===== src/rtl/timer_pkg.sv =====
// Shared definitions for the countdown timer: state encoding and prescaler sizing.
package timer_pkg;

  typedef enum logic [1:0] {
    IDLE  = 2'd0,
    RUN   = 2'd1,
    PAUSE = 2'd2,
    DONE  = 2'd3
  } state_e;

  // Prescaler width: clog2(div), never narrower than one bit.
  function automatic int prescaler_width(input int div);
    return (div <= 1) ? 1 : $clog2(div);
  endfunction

endpackage


===== src/rtl/tick_gen.sv =====
// Clock-enable prescaler: counts 0..DIV-1 while enabled and emits a one-cycle tick at DIV-1.
module tick_gen
  import timer_pkg::*;
#(
  parameter int DIV = 4
) (
  input  logic clk,
  input  logic rst,
  input  logic clr,
  input  logic en,
  output logic tick
);

  localparam int PW = prescaler_width(DIV);
  localparam logic [PW-1:0] MAX = PW'(DIV - 1);

  logic [PW-1:0] cnt_q, cnt_d;

  assign tick = en && (cnt_q == MAX);

  // NOTE: every always_comb output gets a default first, so no path can infer a latch.
  always_comb begin
    cnt_d = cnt_q;
    if (clr) begin
      cnt_d = '0;
    end else if (en) begin
      cnt_d = tick ? '0 : cnt_q + PW'(1);
    end
  end

  // NOTE: sequential state is updated with non-blocking assignments only.
  always_ff @(posedge clk or posedge rst) begin
    if (rst) begin
      cnt_q <= '0;
    end else begin
      cnt_q <= cnt_d;
    end
  end

endmodule


===== src/rtl/countdown_timer.sv =====
// Loadable down-counter with start/stop/pause control, prescaled decrement and a done pulse.
module countdown_timer
  import timer_pkg::*;
#(
  parameter int N   = 8,
  parameter int DIV = 4
) (
  input  logic         clk,
  input  logic         rst,
  input  logic         load,
  input  logic [N-1:0] load_val,
  input  logic         start,
  input  logic         stop,
  output logic [N-1:0] count,
  output logic         busy,
  output logic         paused,
  output logic         expired,
  output logic         done
);

  state_e       state_q, state_d;
  logic [N-1:0] count_q, count_d;
  logic         done_q, done_d;
  logic         tick, pre_clr, pre_en, start_eff;

  // stop outranks start, and load outranks both.
  assign start_eff = start && !stop;
  assign pre_clr   = load || (state_q == IDLE && start_eff);
  // A stop on what would be a tick edge freezes the prescaler, so the tick is suppressed.
  assign pre_en    = (state_q == RUN) && !load && !stop;

  tick_gen #(.DIV(DIV)) u_tick_gen (
    .clk  (clk),
    .rst  (rst),
    .clr  (pre_clr),
    .en   (pre_en),
    .tick (tick)
  );

  always_comb begin
    state_d = state_q;
    count_d = count_q;
    if (load) begin
      count_d = load_val;
      state_d = IDLE;
    end else begin
      unique case (state_q)
        IDLE:  if (start_eff) state_d = (count_q == '0) ? DONE : RUN;
        RUN: begin
          if (stop) begin
            state_d = PAUSE;
          end else if (tick && count_q != '0) begin
            count_d = count_q - N'(1);
            if (count_q == N'(1)) state_d = DONE;
          end
        end
        PAUSE: if (start_eff) state_d = RUN;
        DONE:  state_d = DONE;
      endcase
    end
    done_d = (state_d == DONE) && (state_q != DONE);
  end

  always_ff @(posedge clk or posedge rst) begin
    if (rst) begin
      state_q <= IDLE;
      count_q <= '0;
      done_q  <= 1'b0;
    end else begin
      state_q <= state_d;
      count_q <= count_d;
      done_q  <= done_d;
    end
  end

  assign count   = count_q;
  assign busy    = (state_q == RUN);
  assign paused  = (state_q == PAUSE);
  assign expired = (state_q == DONE);
  assign done    = done_q;

endmodule


===== config.mk =====
export PLATFORM = ihp-sg13g2
export DESIGN_NAME = countdown_timer
export DESIGN_NICKNAME = d
export VERILOG_FILES = /design/src/rtl/timer_pkg.sv /design/src/rtl/tick_gen.sv /design/src/rtl/countdown_timer.sv
export SDC_FILE = /design/constraint.sdc
export NUM_CORES = 1
export LEC_CHECK = 0
export ABC_AREA = 1
export BUFFER_PORTS_ARGS = -buffer_cell sg13g2_buf_1
export CAP_MARGIN = 30
export CORE_AREA = 24 24 106 101
export DETAILED_ROUTE_END_ITERATION = 7
export DIE_AREA = 0 0 130 125
export GPL_ROUTABILITY_DRIVEN = 0
export PLACE_DENSITY_LB_ADDON = 0.05
export SLEW_MARGIN = 10
export SYNTH_ARGS = -nofsm -noshare
export SYNTH_HDL_FRONTEND = slang
export SYNTH_HIERARCHICAL = 1
export SYNTH_SLANG_ARGS = --single-unit

===== constraint.sdc =====
create_clock -name clk -period 2.2 [get_ports clk]
set_input_delay 0.11 -clock clk [delete_from_list [all_inputs] [get_ports clk]]
set_output_delay 0.11 -clock clk [all_outputs]
set_load 0.01 [all_outputs]

==> out/results.txt, run 1 <==
Synth area leader: dfrbpq_1
Clk Latency, worst-skew pair: 0.18 ns
Hold WS: 0.103 ns
Wirelength per Cell: 23.1 um
Final min period: 1.35 ns
Htree depth: 1
Routed length on Metal4: 0 um
Vias/cell: 5.12
Die area: 0.0163 sq mm
Worst-margin pin slew: 0.229 ns
Max Slew Vio Count: 0
Post-synthesis mux area share: 0%
Power Density: 311 mW/mm^2
Crit path arrival time: 1.39 ns
Post-CTS Resized: 0
Synth top area cells: dfrbpq_1, nand2_1, o21ai_1, inv_1, nor2_1
Hold-fix buffers at CTS: 0
Power, Total: 0.533 mW
Xor and xnor area share after synthesis: 0.985%
Global Route Metal3 Usage: 4.95%
Synthesized Nets: 128
Die Y: 125 um
Metal3 WL: 1.53 mm
Layout net count: 159
Worst endpoint required time: 2.25 ns
Tap cell count: 0
First-pass GRT wire length: 5.26 mm
GR Layer Usage Metal4: 0%
Sequential area share after synthesis: 43.2%
Initial core utilization: 25.1%
Final period util: 61.2%
Root Buffer Master: buf_4
Die span in x: 130 um
Largest net degree at the start of global routing: 9
Final WS setup: 0.854 ns
Core box area: 0.00586 sq mm
Overflow after GRT: 0
Gr busiest metal: Metal2
Post-synthesis cell area: 0.00147 sq mm
RSZ-0062 raised after global routing: false
Layout cell share with drive strength beyond 1: 12.4%
Dpl ws: 0.884 ns
Synth Register Bits: 13
Hold WC Path Type: in -> reg
Post-synthesis compound-gate area fraction: 9.97%
Vias: 743
Max VDD drop: 0.00233 V
Hold Vio Cnt, Final: 0
GR Util Metal2: 7.04%
Antenna violations before repair: 0
Ports: 25
Kind of start point of the critical path: flip-flop
Post-CTS setup repair buffer count: 0
Initial DRC count: 48
Pleak: 258 nW
Reg clk slew, reported paths: 0.05 ns
DRC: 0
# rows: 19
Fmax: 743 MHz
Total Routing Usage GR: 2.94%
Metal2 wire length: 1.83 mm
Drt first pass iters: 4
WL final: 3.36 mm
Clk sinks: 13
Top cell type's share of synthesized area: 43.2%
Max-cap violations: 0
Yosys cell types: 20
Synthesized instance count: 115
Antenna diodes: 0
Num CTS Buffers: 3
IO Port Bufs: 24
Clk buf depth: 2
Worst Setup End Kind: flip-flop
Warnings from Yosys: 4
Maximum fanout along the worst path: 6
Setup-failing EPs final: 0
Vias in the first global route: 796
TritonCTS clock tree: done
Normalized max-slew margin: 90.9%
Skew final: 0.00128 ns
Largest family of logic cells by synthesized area: simple AND/OR/NAND/NOR gates
Reg2reg setup slack: 0.85 ns
Crit path kind: reg -> reg
Status: finished clean
Average cell area after synthesis: 12.8 sq um
Setup tns final: 0 ns
Area grow syn2layout: 16.1%
Max-fanout violation count: 0
DP HPWL: 2.77 mm
DRT antenna net count: 0
Simple-Gate Fraction of Synth Area: 37.4%
cell usage after synthesis, drive strengths merged:
master	number
nand2	28
inv	20
nor2	18
dfrbpq	13
o21ai	11
nand3	9
a21oi	4
nor3	4
nand2b	2
nor2b	2
a22oi	1
buf	1
nand4	1
xnor2	1
power by group:
part,internal [mW],switching [mW]
registers,0.338,0.0125
logic,0.0273,0.0464
clock network,0.0519,0.0560
total,0.417,0.115
worst paths after layout:
kind	cells past startpoint	startpoint	to
worst max-delay path	12	state_q[0]	count[2]
worst min-delay path	3	load_val[7]	count[7]
worst max register to register	12	state_q[0]	count[2]
worst min register to register	2	count[7]	count[7]
max in group asynchronous	3	rst	count[5]
min in group asynchronous	2	rst	u_tick_gen/cnt_q[0]
critical path, cell delays in order, from the launching register on:
cell and delay [ns]:
dfrbpq_1 0.26, inv_4 0.05, nor2_2 0.08, nand3_1 0.13, inv_1 0.09, nand3_1 0.11
inv_1 0.05, inv_1 0.06, nor2_2 0.10, nand2_2 0.10, nand2_2 0.09, nand2_1 0.06
o21ai_1 0.04
layer usage:
| metal | part of all wire, % | up-vias |
|---|---|---|
| Metal3 | 46 | 0 |
| Metal5 | 0 | - |
| Metal2 | 54 | 310 |
| Metal4 | 0 | 0 |
| Metal1 | - | 433 |
area by class of cell:
type | instances | area, sq um
inverter | 20 | 116
fill | 437 | 4150
timing repair buffer | 27 | 196
multi-input combinational | 81 | 713
clock buffer | 3 | 43.5
sequential | 13 | 637
clock inverter | 1 | 5.44
cell families (layout without fill, tap and decap cells):
kind of cell | count (synthesis) | after routing
AO/OA/AOI/OAI | 16 | 16
XOR/XNOR | 1 | 1
AND/OR/NAND/NOR | 64 | 64
buffers and inverters | 21 | 51
flip-flops | 13 | 13
state kept, by name (all words and copies together), names as in the netlist:
name              flops
u_tick_gen/cnt_q      2
count                 8
done                  1
state_q               2
cell usage in the layout (no fill, tap or decap), types with 2 or more instances in the layout:
cell	netlist	layout
o21ai_1	11	11
nor2_1	12	12
buf_1	1	27
nand2_1	23	23
nand2_2	5	5
inv_1	18	19
buf_4	0	3
nor2_2	6	6
nor2b_1	2	2
dfrbpq_1	13	13
a21oi_1	4	4
nor3_1	3	3
nand3_1	9	9
through the flow:
| stage | instance area, sq um | util [%] | std cells |
|---|---|---|---|
| final | 1710 | 29.2 | 145 |
| after CTS | 1710 | 29.2 | 145 |
| after floorplan | 1470 | - | 115 |
| after detailed placement | 1660 | 28.4 | 141 |
| after global routing | 1710 | 29.2 | 145 |
| after global placement | 1660 | 28.4 | 141 |
Note: power is estimated with default switching activity, not from simulation.
==> run 2, diff against run 1 <==
==> constraint.sdc (replaced) <==
create_clock -name clk -period 1.1 [get_ports clk]
set_input_delay 0.055 -clock clk [delete_from_list [all_inputs] [get_ports clk]]
set_output_delay 0.055 -clock clk [all_outputs]
set_load 0.01 [all_outputs]
==> run 2 against run 1 <==
Net effect:
- global-route usage rose by 0.12 points
- via count grew 10%
- combinational power is 120% higher
- sequential power increased by 99%
- worst setup slack got worse by 0.84 ns
- sequential share of layout area down 3.0 points
- utilization grew 2.6 points
- count of clock-buffer cells in the layout did not move
- first-iteration DRC count decreased by 71%
- flip-flop and latch count stayed put
- highest routed layer is now Metal4
==> out/results.txt, run 2 (synthesis results as in run 1) <==
Worst Setup End Kind: flip-flop
WL final: 3.56 mm (+6.0%)
Final period util: 99.0% (+38 points)
First-pass GRT wire length: 5.53 mm (+5.2%)
Reg clk slew, reported paths: 0.05 ns (about the same)
Clk Latency, worst-skew pair: 0.18 ns (about the same)
Vias in the first global route: 880 (+11%)
Core box area: 0.00586 sq mm (unchanged)
Worst endpoint required time: 1.15 ns (-1.10 ns)
Clk buf depth: 2 (unchanged)
Fmax: 918 MHz (+24%)
Max Slew Vio Count: 0 (unchanged)
Post-place instance area: 0.00174 sq mm (+4.7%)
Vias: 819 (+10%)
Layout net count: 176 (+11%)
Pleak: 248 nW (-3.9%)
Skew final: 0.00402 ns (+0.00273 ns)
Root Buffer Master: buf_4
Setup tns final: 0 ns (unchanged)
Maximum fanout along the worst path: 6 (unchanged)
Ports: 25 (unchanged)
Status: finished clean
Clk sinks: 13 (unchanged)
Area grow syn2layout: 26.6%
Most frequent cells in the layout: buf_1, nand2_1, inv_1
Drt first pass iters: 3 (-1)
Antenna violations before repair: 0 (unchanged)
Layout cell share with drive strength beyond 1: 17.3% (+4.9 points)
Overflow after GRT: 0 (unchanged)
Htree depth: 1 (unchanged)
Normalized max-slew margin: 92.4% (+1.6 points)
Tap cell count: 0 (unchanged)
Max-cap violations: 0 (unchanged)
# rows: 19 (unchanged)
Vias/cell: 5.06 (-1.3%)
Largest register FFs: 8 (unchanged)
Die Y: 125 um (unchanged)
IO Port Bufs: 24 (unchanged)
Setup-failing EPs final: 0 (unchanged)
Kind of start point of the critical path: flip-flop
Commonest non-fill, non-tap cell in the layout: buf_1
DRT antenna net count: 0 (unchanged)
Largest net degree at the start of global routing: 9 (unchanged)
Max-fanout violation count: 0 (unchanged)
Initial DRC count: 14 (-71%)
Max VDD drop: 0.00357 V (+53%)
Post-Layout Inst Area: 0.00187 sq mm (+9.0%)
Initial core utilization: 25.1% (unchanged)
Die area: 0.0163 sq mm (unchanged)
Final min period: 1.09 ns (-0.257 ns)
Wirelength per Cell: 22.0 um (-5.2%)
Total Routing Usage GR: 3.06% (+0.12 points)
TritonCTS clock tree: done
RSZ-0062 raised after global routing: true
Worst-margin pin slew: 0.189 ns (-0.0400 ns)
Hold WC Path Type: in -> reg
Num CTS Buffers: 3 (unchanged)
Crit path arrival time: 1.13 ns (-0.26 ns)
Crit path kind: reg -> reg
Die span in x: 130 um (unchanged)
Power Density: 577 mW/mm^2 (+85%)
Antenna diodes: 0 (unchanged)
Hold-fix buffers at CTS: 0 (unchanged)
DP HPWL: 2.93 mm (+5.8%)
DRC: 0 (unchanged)
Hold Vio Cnt, Final: 0 (unchanged)
run 2: cell count changes in the layout (fill, tap and decap cells not counted), moves of 2 or more:
| cell | previous run | this run |
|---|---|---|
| nand2_2 | 5 | 7 |
| a21oi_2 | 0 | 2 |
| nand2_1 | 23 | 21 |
| buf_2 | 0 | 3 |
| buf_1 | 27 | 41 |
| a21oi_1 | 4 | 2 |
run 2: timing repair:
action | 4_1_cts | 5_1_grt
endpoints found under the hold margin | 0 | 0
endpoints found under the setup margin | 8 | 10
pin swaps | 2 | 3
gates resized for setup | 0 | 5
setup buffers | 2 | 5
run 2: layer usage:
metal	vias up	wire (um)	GRT usage, %
Metal1	465	-	-
Metal2	352	1950	7.38
Metal3	2	1600	5.12
Metal4	0	10	0
Metal5	-	0	0
run 2: power breakdown:
part	switching [mW]	internal, mW	total (mW)
Sequential	0.0205	0.678	0.698
Combinational	0.102	0.0626	0.165
Clock	0.110	0.104	0.214
run 2: worst paths after layout:
| check | startpoint | endpoint | slack [ns] | cells after the start |
|---|---|---|---|---|
| max in group asynchronous | rst | count[1] | 0.69 | 3 |
| hold reg to reg | count[3] | count[3] | 0.33 | 2 |
| hold / removal | load_val[7] | count[7] | 0.04 | 3 |
| setup / recovery | state_q[0] | count[1] | 0.01 | 12 |
| min in group asynchronous | rst | u_tick_gen/cnt_q[1] | 0.10 | 2 |
| setup reg to reg | state_q[0] | count[1] | 0.01 | 12 |
run 2: per-stage QoR:
step | power, mW | hold slack, ns | setup slack, ns | util, % | cells
3_3_place_gp | 0.872 | 0.236 | 0.0211 | 29.7 | 151
4_1_cts | 1.09 | 0.0305 | -0.0149 | 30.8 | 157
6_report | 1.08 | 0.0356 | 0.0113 | 31.8 | 162
2_1_floorplan | 0.801 | 0.154 | -0.0421 | - | 115
3_5_place_dp | 0.871 | 0.240 | -0.0160 | 29.7 | 151
5_1_grt | 1.14 | 0.0296 | -0.161 | 31.8 | 162
run 2: cell type report:
class                   count  area [sq um]
clock buffers               3          43.5
flip-flops and latches     13           639
fillers                   438          4000
repair buffers             44           325
clock inverters             1          5.44
multi-input cells          81           735
inverters                  20           118
run 2: critical path, cell delays in order, from the launching register on:
cell,delay [ns]
dfrbpq_2,0.21
inv_4,0.03
nor2_2,0.05
nand3_1,0.09
inv_1,0.06
nand3_1,0.09
inv_1,0.06
inv_2,0.04
nor2_2,0.06
nand2_2,0.09
nand2_2,0.10
nand2_2,0.06
o21ai_1,0.04
==> run 3, diff against run 2 <==
--- a/config.mk
+++ b/config.mk
@@ -12,7 +12,7 @@
 export DETAILED_ROUTE_END_ITERATION = 7
 export DIE_AREA = 0 0 130 125
 export GPL_ROUTABILITY_DRIVEN = 0
-export PLACE_DENSITY_LB_ADDON = 0.05
+export PLACE_DENSITY_LB_ADDON = 0.2
 export SLEW_MARGIN = 10
 export SYNTH_ARGS = -nofsm -noshare
 export SYNTH_HDL_FRONTEND = slang
==> constraint.sdc (replaced) <==
create_clock -name clk -period 1.09 [get_ports clk]
set_input_delay 0.0545 -clock clk [delete_from_list [all_inputs] [get_ports clk]]
set_output_delay 0.0545 -clock clk [all_outputs]
set_load 0.01 [all_outputs]
==> run 3 against run 2 <==
Net effect:
- critical endpoint unchanged
- largest cell class unchanged
- first-iteration DRC count rose to 4.6 times the previous value
- sequential power increased by 1%
- critical path type unchanged
- power up 0.27%
- design area shrank 0.78%
- global-route usage decreased by 0.24 points
- sequential share of layout area grew 0.27 points
- non-clock buffer count down 2
- die area unchanged
- clock power shrank 3%
- flip-flop and latch count unchanged
==> out/results.txt, run 3 (synthesis results as in run 1) <==
Status: finished clean
Worst endpoint required time: 1.14 ns (about the same)
Maximum fanout along the worst path: 6 (unchanged)
Hold-fix buffers at CTS: 0 (unchanged)
Crit-path cells: inv_4, nor2_2, nand3_1, inv_1, nand3_1, inv_1, inv_2, nor2_2, nand2_2, nand2_2, nand2_2, o21ai_1
Antenna diodes: 0 (unchanged)
Vias in the first global route: 864 (-1.8%)
Power, Total: 1.08 mW (+0.27%)
Fmax: 918 MHz (about the same)
# rows: 19 (unchanged)
Clk Latency, worst-skew pair: 0.18 ns (about the same)
Reg2Reg Capture Point: count[1]
Area grow syn2layout: 25.6%
DRC: 0 (unchanged)
Hold Vio Cnt, Final: 0 (unchanged)
Total Routing Usage GR: 2.82% (-0.24 points)
Crit path arrival time: 1.14 ns (about the same)
Hold wc startpoint: load_val[7]
Ports: 25 (unchanged)
TritonCTS clock tree: done
Pleak: 247 nW (-0.14%)
WL final: 3.34 mm (-6.0%)
Initial core utilization: 25.1% (unchanged)
Setup-failing EPs final: 0 (unchanged)
Largest net degree at the start of global routing: 9 (unchanged)
Layout net count: 174 (-1.1%)
Reg clk slew, reported paths: 0.05 ns (about the same)
Initial DRC count: 65 (+51)
IO Port Bufs: 24 (unchanged)
Crit path kind: reg -> reg
Clk sinks: 13 (unchanged)
Kind of start point of the critical path: flip-flop
Worst Setup End Kind: flip-flop
Die span in x: 130 um (unchanged)
Htree depth: 1 (unchanged)
Crit path capture: count[1]
Crit path launch: state_q[0]
Worst-margin pin slew: 0.205 ns (+0.0158 ns)
Power Density: 583 mW/mm^2 (+1.1%)
CP max-delay cell: dfrbpq_2
Placed cells: 150 (-0.66%)
Wirelength per Cell: 20.9 um (-4.8%)
Normalized max-slew margin: 91.8% (-0.63 points)
Most frequent cells in the layout: buf_1, nand2_1, inv_1
Root Buffer Master: buf_4
DRT antenna net count: 0 (unchanged)
Worst Reg-to-Reg Cells: 12 (unchanged)
Max-fanout violation count: 0 (unchanged)
Final WS setup: 0.000751 ns (-0.0105 ns)
Final period util: 99.9% (+0.96 points)
Max-cap violations: 0 (unchanged)
Max VDD drop: 0.0115 V (+220%)
Clk buf depth: 2 (unchanged)
Skew final: 0.00428 ns (+0.000266 ns)
Reg2reg setup slack: 0.0008 ns (about the same)
First-pass GRT wire length: 5.13 mm (-7.2%)
Commonest non-fill, non-tap cell in the layout: buf_1
Vias: 817 (-0.24%)
Num CTS Buffers: 3 (unchanged)
Critical path's largest stage delay: 0.20 ns (about the same)
Most frequent CP cell: nand2_2
Max Slew Vio Count: 0 (unchanged)
Die area: 0.0163 sq mm (unchanged)
Overflow after GRT: 0 (unchanged)
Final min period: 1.09 ns (+0.000516 ns)
Layout cell share with drive strength beyond 1: 16.9% (-0.41 points)
RSZ-0062 raised after global routing: true
DP HPWL: 2.75 mm (-6.3%)
Tap cell count: 0 (unchanged)
Hold WC Path Type: in -> reg
Dpl ws: -0.00935 ns (+0.00663 ns)
Largest register FFs: 8 (unchanged)
Vias/cell: 5.11 (+1.0%)
Die Y: 125 um (unchanged)
Drt first pass iters: 4 (+1)
Worst reg2reg startpoint: state_q[0]
Final cell count without fillers: 160 (-1.2%)
Antenna violations before repair: 0 (unchanged)
Core box area: 0.00586 sq mm (unchanged)
[run 3: critical path, delay by kind of cell (launching register included)]
family / cells / cell delay, ns
AND/OR/NAND/NOR: 7 / 0.53
buffers and inverters: 4 / 0.18
AO/OA/AOI/OAI: 1 / 0.04
flip-flops: 1 / 0.20
[run 3: through the flow]
stage / TNS (ns) / cell area (sq um) / hold slack (ns) / util (%)
detailed placement: -0.0189 / 1730 / 0.223 / 29.5
global route: -0.852 / 1850 / 0.0436 / 31.6
CTS: -0.00346 / 1790 / 0.0319 / 30.6
finish: 0 / 1850 / 0.0369 / 31.6
global placement: 0 / 1730 / 0.219 / 29.5
floorplan: -0.262 / 1480 / 0.154 / -
[run 3: layout make-up]
type,instances,area (sq um)
fill,440,4010
clock inverter,1,5.44
inverter,20,118
timing repair buffer,42,305
sequential,13,639
multi-input combinational,81,740
clock buffer,3,43.5
[run 3: per-layer routing]
metal	GRT usage (%)	vias to the layer above	wire length [um]
Metal1	-	464	-
Metal2	6.05	349	1650
Metal3	5.27	4	1670
Metal4	0	0	29
Metal5	0	-	0
[run 3: worst min-delay path by stage]
stage / end / slack (ns) / cells past startpoint
after floorplan: count[7] / 0.15 / 2
after global placement: count[7] / 0.22 / 3
after detailed placement: count[7] / 0.22 / 3
after CTS: count[7] / 0.03 / 3
after global routing: count[7] / 0.04 / 3
final: count[7] / 0.04 / 3
[run 3: report_power, final]
part           internal (mW)  switching, mW  total, mW
clock                  0.104          0.104      0.208
sequential             0.684         0.0223      0.707
combinational         0.0623          0.103      0.165
[run 3: repair_timing]
item / in CTS / in global routing
endpoints found under the setup margin: 4 / 10
pin swaps: 1 / 3
setup buffers: 2 / 4
cloned: 0 / 0
resized for setup: 0 / 7
